`src/rtl/traffic_light_monitor.sv`:
```
`default_nettype none
// ============================================================================
// Module   : traffic_light_monitor
// Purpose  : Passive checker for a two-direction traffic-light bus. Tracks the
//            colour and dwell time of each direction, and raises sticky flags
//            for these faults:
//              - non-one-hot patterns
//              - illegal colour transitions
//              - dwell violations
//              - both directions showing non-red at once
//            Counts completed R->G cycles of direction A.
// Ports    : i_clk          - system clock, rising edge
//            i_rst_n        - asynchronous active-low reset
//            i_light[5:0]   - [5:3] direction A {R,Y,G}, [2:0] direction B {R,Y,G}
//            i_clr          - synchronous clear of the four sticky error flags
//            o_valid        - both directions have been primed by a legal sample
//            o_err_onehot   - sticky: non-one-hot pattern seen (000 included)
//            o_err_seq      - sticky: illegal colour transition
//            o_err_timing   - sticky: dwell rule violated
//            o_err_conflict - sticky: both directions non-red in one sample
//            o_any_err      - OR of the four sticky flags
//            o_cycle_cnt    - count of legal A RED->GRN transitions (wraps)
// Revision : 1.0 - initial release
// ============================================================================
module traffic_light_monitor #(
    parameter int GRN_MIN = 4,
    parameter int GRN_MAX = 16,
    parameter int YEL_CYC = 2,
    parameter int CNT_W   = 8
) (
    input  logic             i_clk,
    input  logic             i_rst_n,
    input  logic [5:0]       i_light,
    input  logic             i_clr,
    output logic             o_valid,
    output logic             o_err_onehot,
    output logic             o_err_seq,
    output logic             o_err_timing,
    output logic             o_err_conflict,
    output logic             o_any_err,
    output logic [CNT_W-1:0] o_cycle_cnt
);

    // Colour encoding of the tracked per-direction state.
    localparam logic [1:0]       c_red     = 2'd0;
    localparam logic [1:0]       c_yel     = 2'd1;
    localparam logic [1:0]       c_grn     = 2'd2;
    localparam logic [CNT_W-1:0] c_one     = CNT_W'(1);
    localparam logic [CNT_W-1:0] c_cnt_max = {CNT_W{1'b1}};
    localparam logic [CNT_W-1:0] c_grn_min = CNT_W'(GRN_MIN);
    localparam logic [CNT_W-1:0] c_grn_lim = CNT_W'(GRN_MAX + 1);
    localparam logic [CNT_W-1:0] c_yel_cyc = CNT_W'(YEL_CYC);

    // Index 0 is direction A, index 1 is direction B.
    logic [1:0]       r_col    [2];
    logic [CNT_W-1:0] r_dwell  [2];
    logic [1:0]       r_primed;
    logic             r_valid;
    logic             r_err_onehot;
    logic             r_err_seq;
    logic             r_err_timing;
    logic             r_err_conflict;
    logic [CNT_W-1:0] r_cycle_cnt;

    logic [2:0]       w_pat      [2];
    logic [1:0]       w_col_in   [2];
    logic [1:0]       w_pat_ok;
    logic [1:0]       w_col_nxt  [2];
    logic [CNT_W-1:0] w_dwell_nxt[2];
    logic [CNT_W-1:0] w_dwell_inc[2];
    logic [1:0]       w_primed_nxt;
    logic [1:0]       w_oh_err;
    logic [1:0]       w_seq_err;
    logic [1:0]       w_tim_err;
    logic             w_conflict;
    logic             w_a_cycle;

    assign w_pat[0] = i_light[5:3];
    assign w_pat[1] = i_light[2:0];

    always_comb begin
        w_pat_ok     = '0;
        w_primed_nxt = r_primed;
        w_oh_err     = '0;
        w_seq_err    = '0;
        w_tim_err    = '0;
        w_a_cycle    = 1'b0;
        for (int d = 0; d < 2; d++) begin
            w_col_in[d]    = c_red;
            w_col_nxt[d]   = r_col[d];
            w_dwell_nxt[d] = r_dwell[d];
            w_dwell_inc[d] = (r_dwell[d] == c_cnt_max) ? r_dwell[d] : r_dwell[d] + c_one;

            case (w_pat[d])
                3'b100:  begin w_col_in[d] = c_red; w_pat_ok[d] = 1'b1; end
                3'b010:  begin w_col_in[d] = c_yel; w_pat_ok[d] = 1'b1; end
                3'b001:  begin w_col_in[d] = c_grn; w_pat_ok[d] = 1'b1; end
                default: begin w_col_in[d] = c_red; w_pat_ok[d] = 1'b0; end
            endcase

            if (!w_pat_ok[d]) begin
                // Invalid pattern: state and dwell are frozen, nothing else checked.
                w_oh_err[d] = 1'b1;
            end else if (!r_primed[d]) begin
                // First legal sample after reset only establishes the colour.
                w_primed_nxt[d] = 1'b1;
                w_col_nxt[d]    = w_col_in[d];
                w_dwell_nxt[d]  = c_one;
            end else if (w_col_in[d] == r_col[d]) begin
                w_dwell_nxt[d] = w_dwell_inc[d];
                // Fire only on the step into GRN_MAX+1; the saturation guard
                // keeps a parked counter from re-triggering within one phase.
                if (r_col[d] == c_grn && w_dwell_inc[d] == c_grn_lim &&
                    r_dwell[d] != c_cnt_max) begin
                    w_tim_err[d] = 1'b1;
                end
            end else begin
                if (!((r_col[d] == c_red && w_col_in[d] == c_grn) ||
                      (r_col[d] == c_grn && w_col_in[d] == c_yel) ||
                      (r_col[d] == c_yel && w_col_in[d] == c_red))) begin
                    w_seq_err[d] = 1'b1;
                end
                if (r_col[d] == c_grn && r_dwell[d] < c_grn_min) begin
                    w_tim_err[d] = 1'b1;
                end
                if (r_col[d] == c_yel && r_dwell[d] != c_yel_cyc) begin
                    w_tim_err[d] = 1'b1;
                end
                if (d == 0 && r_col[d] == c_red && w_col_in[d] == c_grn) begin
                    w_a_cycle = 1'b1;
                end
                w_col_nxt[d]   = w_col_in[d];
                w_dwell_nxt[d] = c_one;
            end
        end

        w_conflict = w_pat_ok[0] && w_pat_ok[1] &&
                     (w_col_in[0] != c_red) && (w_col_in[1] != c_red);
    end

    always_ff @(posedge i_clk or negedge i_rst_n) begin
        if (!i_rst_n) begin
            for (int d = 0; d < 2; d++) begin
                r_col[d]   <= c_red;
                r_dwell[d] <= '0;
            end
            r_primed       <= '0;
            r_valid        <= 1'b0;
            r_err_onehot   <= 1'b0;
            r_err_seq      <= 1'b0;
            r_err_timing   <= 1'b0;
            r_err_conflict <= 1'b0;
            r_cycle_cnt    <= '0;
        end else begin
            for (int d = 0; d < 2; d++) begin
                r_col[d]   <= w_col_nxt[d];
                r_dwell[d] <= w_dwell_nxt[d];
            end
            r_primed <= w_primed_nxt;
            r_valid  <= r_valid | (&r_primed);
            // A new error on the clearing edge wins over the clear.
            r_err_onehot   <= (r_err_onehot   & ~i_clr) | (|w_oh_err);
            r_err_seq      <= (r_err_seq      & ~i_clr) | (|w_seq_err);
            r_err_timing   <= (r_err_timing   & ~i_clr) | (|w_tim_err);
            r_err_conflict <= (r_err_conflict & ~i_clr) | w_conflict;
            if (w_a_cycle) begin
                r_cycle_cnt <= r_cycle_cnt + c_one;
            end
        end
    end

    assign o_valid        = r_valid;
    assign o_err_onehot   = r_err_onehot;
    assign o_err_seq      = r_err_seq;
    assign o_err_timing   = r_err_timing;
    assign o_err_conflict = r_err_conflict;
    assign o_any_err      = r_err_onehot | r_err_seq | r_err_timing | r_err_conflict;
    assign o_cycle_cnt    = r_cycle_cnt;

endmodule
`default_nettype wire

```
`config.mk`:
```
export PLATFORM = asap7
export DESIGN_NAME = traffic_light_monitor
export DESIGN_NICKNAME = d
export VERILOG_FILES = /design/src/rtl/traffic_light_monitor.sv
export SDC_FILE = /design/constraint.sdc
export NUM_CORES = 1
export LEC_CHECK = 0
export BUFFER_PORTS_ARGS = -buffer_cell BUFx4_ASAP7_75t_R
export CAP_MARGIN = 5
export CORE_MARGIN = 1.2
export CORE_UTILIZATION = 60
export CORNER = BC
export CTS_BUF_LIST = BUFx8_ASAP7_75t_R
export CTS_CLUSTER_SIZE = 12
export DETAILED_ROUTE_END_ITERATION = 16
export PLACE_DENSITY = 0.79
export SYNTH_ARGS = -nofsm -noshare
export SYNTH_HDL_FRONTEND = slang
export SYNTH_SLANG_ARGS = --single-unit
```
`constraint.sdc`:
```
# times in ps, capacitances in fF
create_clock -name i_clk -period 450 [get_ports i_clk]
set_clock_uncertainty 10 [all_clocks]
set_input_delay 45 -clock i_clk [delete_from_list [all_inputs] [get_ports i_clk]]
set_output_delay 45 -clock i_clk [all_outputs]
set_load 5 [all_outputs]
```
==> key figures, run 1 <==
Status
  – Outcome: finished clean

Yosys
  – Top cell type's share of synthesized area: 0.399
  – Main flop type after synthesis: DFFASRHQNx1
  – Synthesized area: 33.3 um2
  – Most frequent cell after synthesis: INVx1
  – Synth Register Bits: 35
  – Syn. warnings: 1
  – Post-synthesis sequential area ratio: 0.399
  – Asr flop ratio synth: 1.00
  – Synth Instances: 253
  – Synth area leader: DFFASRHQNx1
  – Top post-synthesis cells by area: DFFASRHQNx1, AO21x1, INVx1
  – Count of different cell masters after synthesis: 35
  – Synth Area per Inst: 0.131 um2
  – Most instantiated cells after synthesis: INVx1, DFFASRHQNx1, AO21x1, OR3x1, AND4x1

Timing
  – RSZ-0062 raised after global routing: false
  – Relative slew slack: 0.758
  – Actual slew at the worst max-slew pin: 77.5 ps
  – Max-slew violations: 0
  – Final Hold Fails: 0
  – Total negative slack: 0 ps
  – Finish-stage setup viols: 0
  – Crit share post-route: 0.532
  – Fmax: 4180 MHz
  – Minimum clock period: 239 ps

Power and ir drop
  – Switching Share: 0.359
  – Net switching power: 0.130 mW
  – Comb pwr share: 0.345
  – Reg power frac: 0.367
  – Clock power share: 0.288
  – Static leakage: 19.9 nW
  – Final total power: 0.363 mW
  – Internal power: 0.233 mW
  – PD cells: 9440 nW/um2
  – Max rail drop VDD: 2.09 mV

Cells and area
  – Share of cells above drive strength 1: 0.236
  – Storage cell area: 13.3 um2
  – N_diodes: 0
  – Multi-input gate area: 16.7 um2
  – Filler cells: 295
  – Final #Nets: 313
  – Area grow syn2layout: 15.6%

Die
  – Row cnt: 27
  – Die Height: 9.85 um
  – Starting Density: 0.617
  – # IOs: 23
  – Die ar.: 96.9 um2
  – DIE WIDTH: 9.85 um
  – Core area: 53.9 um2

GRT
  – Number of global-route vias before repair: 2124
  – Tot GR Track Use: 0.0741
  – GRT Residual Overflow: 0
  – First-pass GRT wire length: 954 um
  – Largest net degree at the start of global routing: 36

Worst setup path
  – Crit end category: flip-flop
  – RR Endpoint: r_dwell[13]
  – CP Launch Type: flip-flop
  – Cell mode on critical path: OR3x1
  – CP max FO: 11
  – Slowest-stage cell, CP: DFFASRHQNx1
  – Max incr delay on CP: 72 ps
  – Reg2reg setup slack: 211 ps
  – Reg-to-Reg Start: r_col[2]
  – CP arrival: 251 ps
  – R2r worst-path depth: 6
  – WP data required: 462 ps
  – Critical path type: flip-flop to flip-flop
  – Sequence of cells on the critical path: OR3x1, AO21x1, OA211x2, OR3x2, OR3x1, AOI21x1

Routing
  – WL M3: 278 um
  – WL/cell: 1.58 um
  – M2 wire length: 224 um
  – Routed WL: 566 um
  – Post-detailed-route count of antenna-violating nets: 0
  – DRC: 0
  – DR iter-0 viols: 73
  – Post-DR vias/cell: 6.84
  – Via count: 2457
  – WL M4: 50 um
  – DR pass1 iterations: 3

Clock tree
  – Total clock sinks: 35
  – Root Buffer: BUFx8
  – H-tree lvl count: 2
  – Post_cts resized: 0
  – CTS tree: done
  – # Post-CTS Setup Buffers: 0
  – Clock Tree Buf Depth: 2
  – CTS Hold Bufs: 0
  – Worst-Skew Late Latency: 36 ps
  – Clk slew on worst S/H paths: 11 ps
  – Number of CTS-inserted buffers: 5

Min path
  – Worst hold-check path type: input pin to asynchronous set/reset pin

Place
  – Buffers added on ports: 22
  – Hpwl dp: 409 um
  – Placer Congestion: 0.521

Job
  – # Max-Cap Violations: 0
## sequential cells by signal, summed over array words and instances (netlist names)
signal          cells
o_valid             1
o_err_seq           1
r_col               4
o_err_timing        1
r_primed            2
o_cycle_cnt         8
o_err_conflict      1
o_err_onehot        1
r_dwell            16
## worst max-delay path by stage
| stage | to | slack, ps | startpoint | cells past startpoint |
|---|---|---|---|---|
| 2_1_floorplan | r_dwell[5] | 236 | i_light[1] | 8 |
| 3_3_place_gp | r_dwell[13] | 216 | i_light[3] | 7 |
| 3_5_place_dp | r_dwell[13] | 213 | i_light[3] | 7 |
| 4_1_cts | r_dwell[13] | 213 | r_col[2] | 6 |
| 5_1_grt | r_dwell[13] | 207 | r_col[2] | 6 |
| 6_report | r_dwell[13] | 211 | r_col[2] | 6 |
## through the flow
stage | utilization | instance area, um2 | hold slack [ps] | setup WS, ps | cells
2_1_floorplan | - | 34.7 | 18.1 | 236 | 287
3_3_place_gp | 0.691 | 37.3 | 30.3 | 216 | 351
3_5_place_dp | 0.691 | 37.3 | 29.7 | 213 | 351
4_1_cts | 0.713 | 38.4 | 11.3 | 213 | 359
5_1_grt | 0.713 | 38.4 | 11.1 | 207 | 359
6_report | 0.713 | 38.4 | 10.2 | 211 | 359
## cell type report
type / count / share of cell area
sequential: 35 / 0.345
tap: 54 / 0.0410
multi-input combinational: 160 / 0.433
clock buffer: 6 / 0.0273
inverter: 45 / 0.0516
clock inverter: 2 / 0.00341
tie: 35 / 0.0398
timing repair buffer: 22 / 0.0584
## logic make-up after synthesis
family / synth area share
other: 0.00132
xor gates and xnor gates: 0.0434
buffers and inverters: 0.0991
AOI/OAI and AO/OA: 0.225
and+or+nand+nor: 0.232
DFF: 0.399
## power by group through the flow
stage / combinational [mW] / clock (mW) / sequential, mW
detailed placement: 0.125 / 0 / 0.135
CTS: 0.125 / 0.106 / 0.133
global placement: 0.124 / 0 / 0.134
floorplan: 0.110 / 0 / 0.125
finish: 0.125 / 0.105 / 0.133
global route: 0.131 / 0.109 / 0.135
## placed cells by master, fill, tap and decap left out, types with 3 or more instances in the layout
cell / synthesis / final
AO32x1: 3 / 3
AOI21x1: 6 / 6
AO22x1: 3 / 3
BUFx4: 0 / 22
DFFASRHQNx1: 35 / 35
XNOR2x2: 7 / 7
BUFx8: 0 / 6
AND4x1: 11 / 11
OA21x2: 9 / 9
NAND2x1: 10 / 10
NOR2x1: 8 / 8
INVx1: 44 / 44
AND2x2: 7 / 7
TIEHIx1: 1 / 35
AND5x1: 5 / 5
OR2x2: 6 / 6
OA211x2: 4 / 4
OR4x1: 7 / 7
OR3x1: 17 / 17
AO21x1: 29 / 29
AND3x1: 4 / 4
OAI21x1: 8 / 8
## per-layer routing
metal  vias to the layer above  GRT usage  part of all wire
M2                        1357      0.181              0.40
M5                           0     0.0228             0.021
M6                           0          0                 0
M1                         943          -                 -
M4                          10     0.0203             0.088
M3                         147      0.138              0.49
M7                           -          0                 0
## worst max-delay path: cells and delay by family, from the launching register on
| family | cells | cell delay, ps |
|---|---|---|
| and+or+nand+nor | 3 | 90 |
| DFF | 1 | 72 |
| AOI/OAI and AO/OA | 3 | 50 |
No activity file was read; power rests on OpenSTA's default activity.
==> run 2: changes to the inputs <==
- CORE_UTILIZATION: 60 -> 55
- PLACE_DENSITY: 0.79 -> 0.76
- clock period: 450 -> 190 ps (I/O delays scaled with it)
==> run 2 against run 1 <==
Against the previous run: the run now ends with setup timing unresolved; core utilization increased by 5.1 points; clock power increased by 130%; wire length increased by 13%; non-clock buffer count increased by 67; fmax increased by 15%; clock-buffer cell count unchanged; power increased to 2.6 times the previous value; first-iteration DRC count decreased by 38%; largest power group is now combinational logic; combinational power increased to 3.2 times the previous value; final area increased by 16%; die area increased by 6.8%; via count increased by 9.4%; critical endpoint unchanged.
==> key figures, run 2 (synthesized netlist as in run 1, its figures left out) <==
Power and ir drop
  – Internal power: 0.606 mW (was 0.233 mW)
  – Reg power frac: 0.315 (was 0.367)
  – Final total power: 0.928 mW (was 0.363 mW)
  – Net switching power: 0.321 mW (was 0.130 mW)
  – Clock power share: 0.258 (was 0.288)
  – Comb pwr share: 0.426 (was 0.345)
  – Max rail drop VDD: 5.78 mV (was 2.09 mV)
  – PD cells: 20800 nW/um2 (was 9440 nW/um2)
  – Static leakage: 26.6 nW (was 19.9 nW)
  – Switching Share: 0.346 (was 0.359)

Timing
  – Crit share post-route: 1.10 (was 0.532)
  – Fmax: 4790 MHz (was 4180 MHz)
  – Worst setup margin: -18.7 ps (was 211 ps)
  – Final Hold Fails: 0 (unchanged)
  – Actual slew at the worst max-slew pin: 116 ps (was 77.5 ps)
  – Relative slew slack: 0.638 (was 0.758)
  – Finish-stage setup viols: 16 (was 0)
  – Max-slew violations: 0 (unchanged)
  – Minimum clock period: 209 ps (was 239 ps)
  – RSZ-0062 raised after global routing: true (was false)

Worst setup path
  – Top delay family on crit path: simple AND/OR/NAND/NOR gates (unchanged)
  – Sequence of cells on the critical path: BUFx3, NAND2x1, AO21x1, OA211x2, OR3x2, OR3x1, AOI21x1 (was OR3x1, AO21x1, OA211x2, OR3x2, OR3x1, AOI21x1)
  – CP Launch Type: flip-flop (unchanged)
  – WP data required: 202 ps (was 462 ps)
  – Max incr delay on CP: 54 ps (was 72 ps)
  – Crit end category: flip-flop (unchanged)
  – Slowest-stage cell, CP: DFFASRHQNx1 (unchanged)
  – CP max FO: 6 (was 11)
  – CP bufs+invs: 1 (was 0)
  – CP arrival: 221 ps (was 251 ps)
  – Critical path type: flip-flop to flip-flop (unchanged)

Cells and area
  – Storage cell area: 13.3 um2 (unchanged)
  – N_diodes: 0 (unchanged)
  – Most common cell after layout, fill and taps aside: BUFx3 (was INVx1)
  – Max reg flops: 16 (unchanged)
  – Area grow syn2layout: 34.1% (was 15.6%)
  – Commonest cells after routing, fill and taps aside: BUFx3, INVx1, DFFASRHQNx1, TIEHIx1, AO21x1 (was INVx1, DFFASRHQNx1, TIEHIx1, AO21x1, BUFx4)
  – Filler cells: 300 (was 295)
  – Multi-input gate area: 16.8 um2 (was 16.7 um2)
  – Largest register by flop count: r_dwell (unchanged)
  – Share of cells above drive strength 1: 0.385 (was 0.236)
  – Final #Nets: 380 (was 313)

Routing
  – Routed WL: 639 um (was 566 um)
  – DR iter-0 viols: 45 (was 73)
  – Post-DR vias/cell: 6.30 (was 6.84)
  – Post-detailed-route count of antenna-violating nets: 0 (unchanged)
  – WL/cell: 1.50 um (was 1.58 um)
  – Via count: 2688 (was 2457)
  – DR pass1 iterations: 3 (unchanged)
  – DRC: 0 (unchanged)

GRT
  – Tot GR Track Use: 0.0819 (was 0.0741)
  – Number of global-route vias before repair: 2525 (was 2124)
  – Gr busiest metal: M2 (unchanged)
  – M2 GRT Util: 0.178 (was 0.181)
  – GR Util M4: 0.0244 (was 0.0203)
  – GRT Residual Overflow: 0 (unchanged)
  – First-pass GRT wire length: 1110 um (was 954 um)
  – GRT M3 Usage: 0.173 (was 0.138)
  – Largest net degree at the start of global routing: 36 (unchanged)

Job
  – # Max-Cap Violations: 0 (unchanged)

Die
  – DIE WIDTH: 10.2 um (was 9.85 um)
  – Starting Density: 0.570 (was 0.617)
  – Core area: 58.4 um2 (was 53.9 um2)
  – Row cnt: 28 (was 27)
  – Die Height: 10.2 um (was 9.85 um)
  – Die ar.: 104 um2 (was 96.9 um2)
  – # IOs: 23 (unchanged)

Place
  – Placer Congestion: 0.569 (was 0.521)
  – Pre-CTS WS: -22.0 ps (was 213 ps)
  – Hpwl dp: 507 um (was 409 um)
  – Buffers added on ports: 22 (unchanged)

Clock tree
  – Total clock sinks: 35 (unchanged)
  – Root Buffer: BUFx8 (unchanged)
  – CTS tree: done (unchanged)
  – Worst-Skew Late Latency: 36 ps (about the same)
  – Number of CTS-inserted buffers: 5 (unchanged)
  – Clk slew on worst S/H paths: 11 ps (about the same)
  – Clock Tree Buf Depth: 2 (unchanged)
  – H-tree lvl count: 2 (unchanged)

Status
  – Failing checks: setup timing
  – Outcome: finished with violations (was finished clean)

Min path
  – Worst hold-check path type: input pin to flip-flop (was input pin to asynchronous set/reset pin)
==> run 2: power groups by stage <==
stage | combinational [mW] | clock (mW) | sequential (mW)
after floorplan | 0.262 | 0 | 0.297
after global placement | 0.383 | 0 | 0.296
after detailed placement | 0.387 | 0 | 0.297
after CTS | 0.394 | 0.241 | 0.293
after global routing | 0.412 | 0.251 | 0.295
final | 0.395 | 0.240 | 0.292
==> run 2: worst paths after layout <==
check                           depth (start not counted)             end  slack (ps)        start
max in group asynchronous                               3        r_col[2]         126      i_rst_n
worst max register to register                          7     r_dwell[13]         -19     r_col[2]
min in group asynchronous                               3  o_cycle_cnt[7]          21      i_rst_n
worst max-delay path                                    7     r_dwell[13]         -19     r_col[2]
worst min register to register                          1     r_primed[1]          30  r_primed[1]
worst min-delay path                                    3        r_col[0]           6   i_light[0]
==> run 2: layout make-up <==
class / instances / share of cell area
clock buffers: 6 / 0.0235
clock inverters: 1 / 0.00131
inverters: 45 / 0.0451
multi-input cells: 160 / 0.377
flip-flops and latches: 35 / 0.297
well taps: 56 / 0.0366
tie cells: 35 / 0.0343
repair buffers: 89 / 0.185
==> run 2: worst register-to-register path, stage by stage, from the launching register on <==
cell         delay [ps]
DFFASRHQNx1          54
BUFx3                21
NAND2x1               6
AO21x1               14
OA211x2              24
OR3x2                32
OR3x1                26
AOI21x1               8
==> run 2: routing by layer <==
layer,routed length [um],vias to the layer above
M1,-,1075
M2,231,1456
M3,333,144
M4,60,13
M5,14,0
M6,0,0
M7,0,-
==> run 2: through the flow <==
stage          cell area [um2]  instances  TNS [ps]  utilization  hold WS [ps]
6_report                  44.6        427      -190        0.764          5.91
4_1_cts                   44.5        426      -184        0.762          5.48
2_1_floorplan             34.8        287      -179            -         -7.90
3_5_place_dp              42.9        414      -192        0.735          22.3
3_3_place_gp              42.9        414      -156        0.735          22.3
5_1_grt                   44.6        427      -271        0.764          6.06
==> run 2: repair_timing <==
item | 4_1_cts | 5_1_grt
hold buffers | 3 | 0
resized for setup | 1 | 0
cloned | 0 | 0
setup endpoints to repair | 18 | 20
pin swaps | 12 | 6
setup buffers | 3 | 1
endpoints found under the hold margin | 36 | 0
==> run 3: changes to the inputs <==
- CORE_MARGIN: 1.2 -> unset
- CTS_CLUSTER_DIAMETER: unset -> 40
- MAX_ROUTING_LAYER: unset -> M5
==> run 3 against run 2 <==
Against the previous run: the run still ends with setup timing unresolved; critical path depth stayed put; worst hold slack improved by 0.23 ps; combinational power is 2% higher; setup slack worse by 3.2 ps; via count shrank 0.15%; critical endpoint unchanged; sequential power about the same; fmax is 1.5% lower; clock-buffer cell count is 1 lower.
==> key figures, run 3 (synthesized netlist as in run 1, its figures left out) <==
Routing
  – Via count: 2684 (was 2688)
  – WL M4: 52 um (was 60 um)
  – DRC: 0 (unchanged)
  – Routed WL: 642 um (was 639 um)
  – M2 wire length: 252 um (was 231 um)
  – DR pass1 iterations: 3 (unchanged)
  – Post-DR vias/cell: 6.26 (was 6.30)
  – DR iter-0 viols: 63 (was 45)
  – WL/cell: 1.50 um (about the same)
  – Post-detailed-route count of antenna-violating nets: 0 (unchanged)
  – WL M3: 328 um (was 333 um)

Place
  – Placer Congestion: 0.584 (was 0.569)
  – Post-DP Area: 42.6 um2 (was 42.9 um2)
  – Hpwl dp: 491 um (was 507 um)
  – Buffers added on ports: 22 (unchanged)

Power and ir drop
  – Comb pwr share: 0.432 (was 0.426)
  – Max rail drop VDD: 4.91 mV (was 5.78 mV)
  – Internal power: 0.594 mW (was 0.606 mW)
  – PD cells: 20700 nW/um2 (was 20800 nW/um2)
  – Switching Share: 0.363 (was 0.346)
  – Clock power share: 0.255 (was 0.258)
  – Final total power: 0.932 mW (was 0.928 mW)
  – Static leakage: 26.8 nW (was 26.6 nW)
  – Reg power frac: 0.313 (was 0.315)
  – Net switching power: 0.339 mW (was 0.321 mW)

Clock tree
  – Clk slew on worst S/H paths: 13 ps (was 11 ps)
  – Root Buffer: BUFx8 (unchanged)
  – H-tree lvl count: 2 (unchanged)
  – Total clock sinks: 35 (unchanged)
  – Worst-Skew Late Latency: 36 ps (about the same)
  – Clock Tree Buf Depth: 2 (unchanged)
  – Number of CTS-inserted buffers: 5 (unchanged)
  – CTS tree: done (unchanged)

Worst setup path
  – Max incr delay on CP: 55 ps (was 54 ps)
  – R2r worst-path depth: 7 (unchanged)
  – WP data required: 202 ps (about the same)
  – Sequence of cells on the critical path: BUFx3, NAND2x1, AO21x1, OA211x2, OR3x2, OR3x1, AOI21x1 (unchanged)
  – Slowest-stage cell, CP: DFFASRHQNx1 (unchanged)
  – Reg2reg setup slack: -22 ps (was -19 ps)
  – CP max FO: 6 (unchanged)
  – Reg-to-Reg Start: r_col[2] (unchanged)
  – Critical path type: flip-flop to flip-flop (unchanged)
  – Worst Setup SP: r_col[2] (unchanged)
  – Crit end category: flip-flop (unchanged)
  – CP arrival: 224 ps (was 221 ps)
  – End point of the critical path: r_dwell[13] (unchanged)
  – CP Launch Type: flip-flop (unchanged)
  – RR Endpoint: r_dwell[13] (unchanged)

GRT
  – Tot GR Track Use: 0.109 (was 0.0819)
  – First-pass GRT wire length: 1070 um (was 1110 um)
  – GRT Residual Overflow: 0 (unchanged)
  – Number of global-route vias before repair: 2420 (was 2525)
  – Largest net degree at the start of global routing: 36 (unchanged)

Cells and area
  – Storage cell area: 13.3 um2 (unchanged)
  – Most common cell after layout, fill and taps aside: BUFx3 (unchanged)
  – Fin area: 45.0 um2 (was 44.6 um2)
  – Area grow syn2layout: 35.2% (was 34.1%)
  – Filler cells: 313 (was 300)
  – Final Util: 0.770 (was 0.764)
  – Max reg flops: 16 (unchanged)
  – N_diodes: 0 (unchanged)
  – Commonest cells after routing, fill and taps aside: BUFx3, INVx1, DFFASRHQNx1, TIEHIx1, AO21x1 (unchanged)
  – Multi-input gate area: 17.1 um2 (was 16.8 um2)
  – Largest register by flop count: r_dwell (unchanged)
  – Share of cells above drive strength 1: 0.394 (was 0.385)
  – Final #Nets: 381 (was 380)

Job
  – # Max-Cap Violations: 0 (unchanged)

Timing
  – Relative slew slack: 0.611 (was 0.638)
  – Max-slew violations: 0 (unchanged)
  – Finish-stage setup viols: 17 (was 16)
  – Crit share post-route: 1.12 (was 1.10)
  – Final Hold Fails: 0 (unchanged)
  – Fmax: 4720 MHz (was 4790 MHz)
  – Worst hold slack: 6.13 ps (was 5.91 ps)
  – Total negative slack: -228 ps (was -190 ps)
  – RSZ-0062 raised after global routing: true (unchanged)
  – Actual slew at the worst max-slew pin: 125 ps (was 116 ps)
  – Minimum clock period: 212 ps (was 209 ps)
  – Worst setup margin: -21.9 ps (was -18.7 ps)

Die
  – Starting Density: 0.570 (unchanged)
  – DIE WIDTH: 9.78 um (was 10.2 um)
  – Row cnt: 28 (unchanged)
  – Die ar.: 95.6 um2 (was 104 um2)
  – Core area: 58.4 um2 (unchanged)
  – Die Height: 9.78 um (was 10.2 um)
  – # IOs: 23 (unchanged)

Status
  – Outcome: finished with violations (unchanged)
  – Failing checks: setup timing (unchanged)

Min path
  – Worst hold-check path type: input pin to flip-flop (unchanged)
run 3: power by group through the flow:
stage                     Sequential [mW]  Combinational (mW)  Clock (mW)
after floorplan                     0.297               0.262           0
after global placement              0.296               0.379           0
after detailed placement            0.296               0.381           0
after CTS                           0.292               0.389       0.239
after global routing                0.295               0.418       0.247
final                               0.292               0.402       0.238
run 3: final cells by class:
type,instances,area share
Sequential cell,35,0.295
Inverter,45,0.0447
Clock inverter,3,0.00519
Timing Repair Buffer,90,0.185
Tie cell,35,0.0340
Multi-Input combinational cell,160,0.380
Clock buffer,5,0.0194
Tap cell,56,0.0363
run 3: what timing repair did:
item	4_1_cts	5_1_grt
setup buffers	3	4
hold buffers	3	0
endpoints found under the setup margin	19	22
endpoints found under the hold margin	36	0
pin swaps	9	13
resized for setup	1	5
run 3: through the flow:
step                      setup slack [ps]  instances
after floorplan                      -20.5        287
after global placement               -19.1        412
after detailed placement             -22.7        412
after CTS                            -21.0        425
after global routing                 -28.1        429
final                                -21.9        429
run 3: metal layers:
metal	up-vias	track usage	part of all wire
M1	1078	-	-
M2	1463	0.197	0.39
M3	130	0.168	0.51
M4	13	0.0230	0.081
M5	0	0.0170	0.012
M6	0	-	0
M7	-	-	0
run 3: how the worst min path moves through the flow:
stage                     from  slack [ps]  cells past startpoint             end
global placement       i_rst_n          22                      1        r_col[2]
finish              i_light[0]           6                      3        r_col[0]
floorplan              i_rst_n          -8                      0  o_cycle_cnt[0]
CTS                 i_light[0]           6                      3        r_col[0]
detailed placement     i_rst_n          22                      1        r_col[2]
global route        i_light[0]           6                      3        r_col[0]
run 3: worst max-delay path: cells and delay by family (launching register included):
kind | cells | cell delay (ps)
AOI/OAI and AO/OA | 3 | 46
buffers and inverters | 1 | 21
DFF | 1 | 55
and+or+nand+nor | 3 | 63
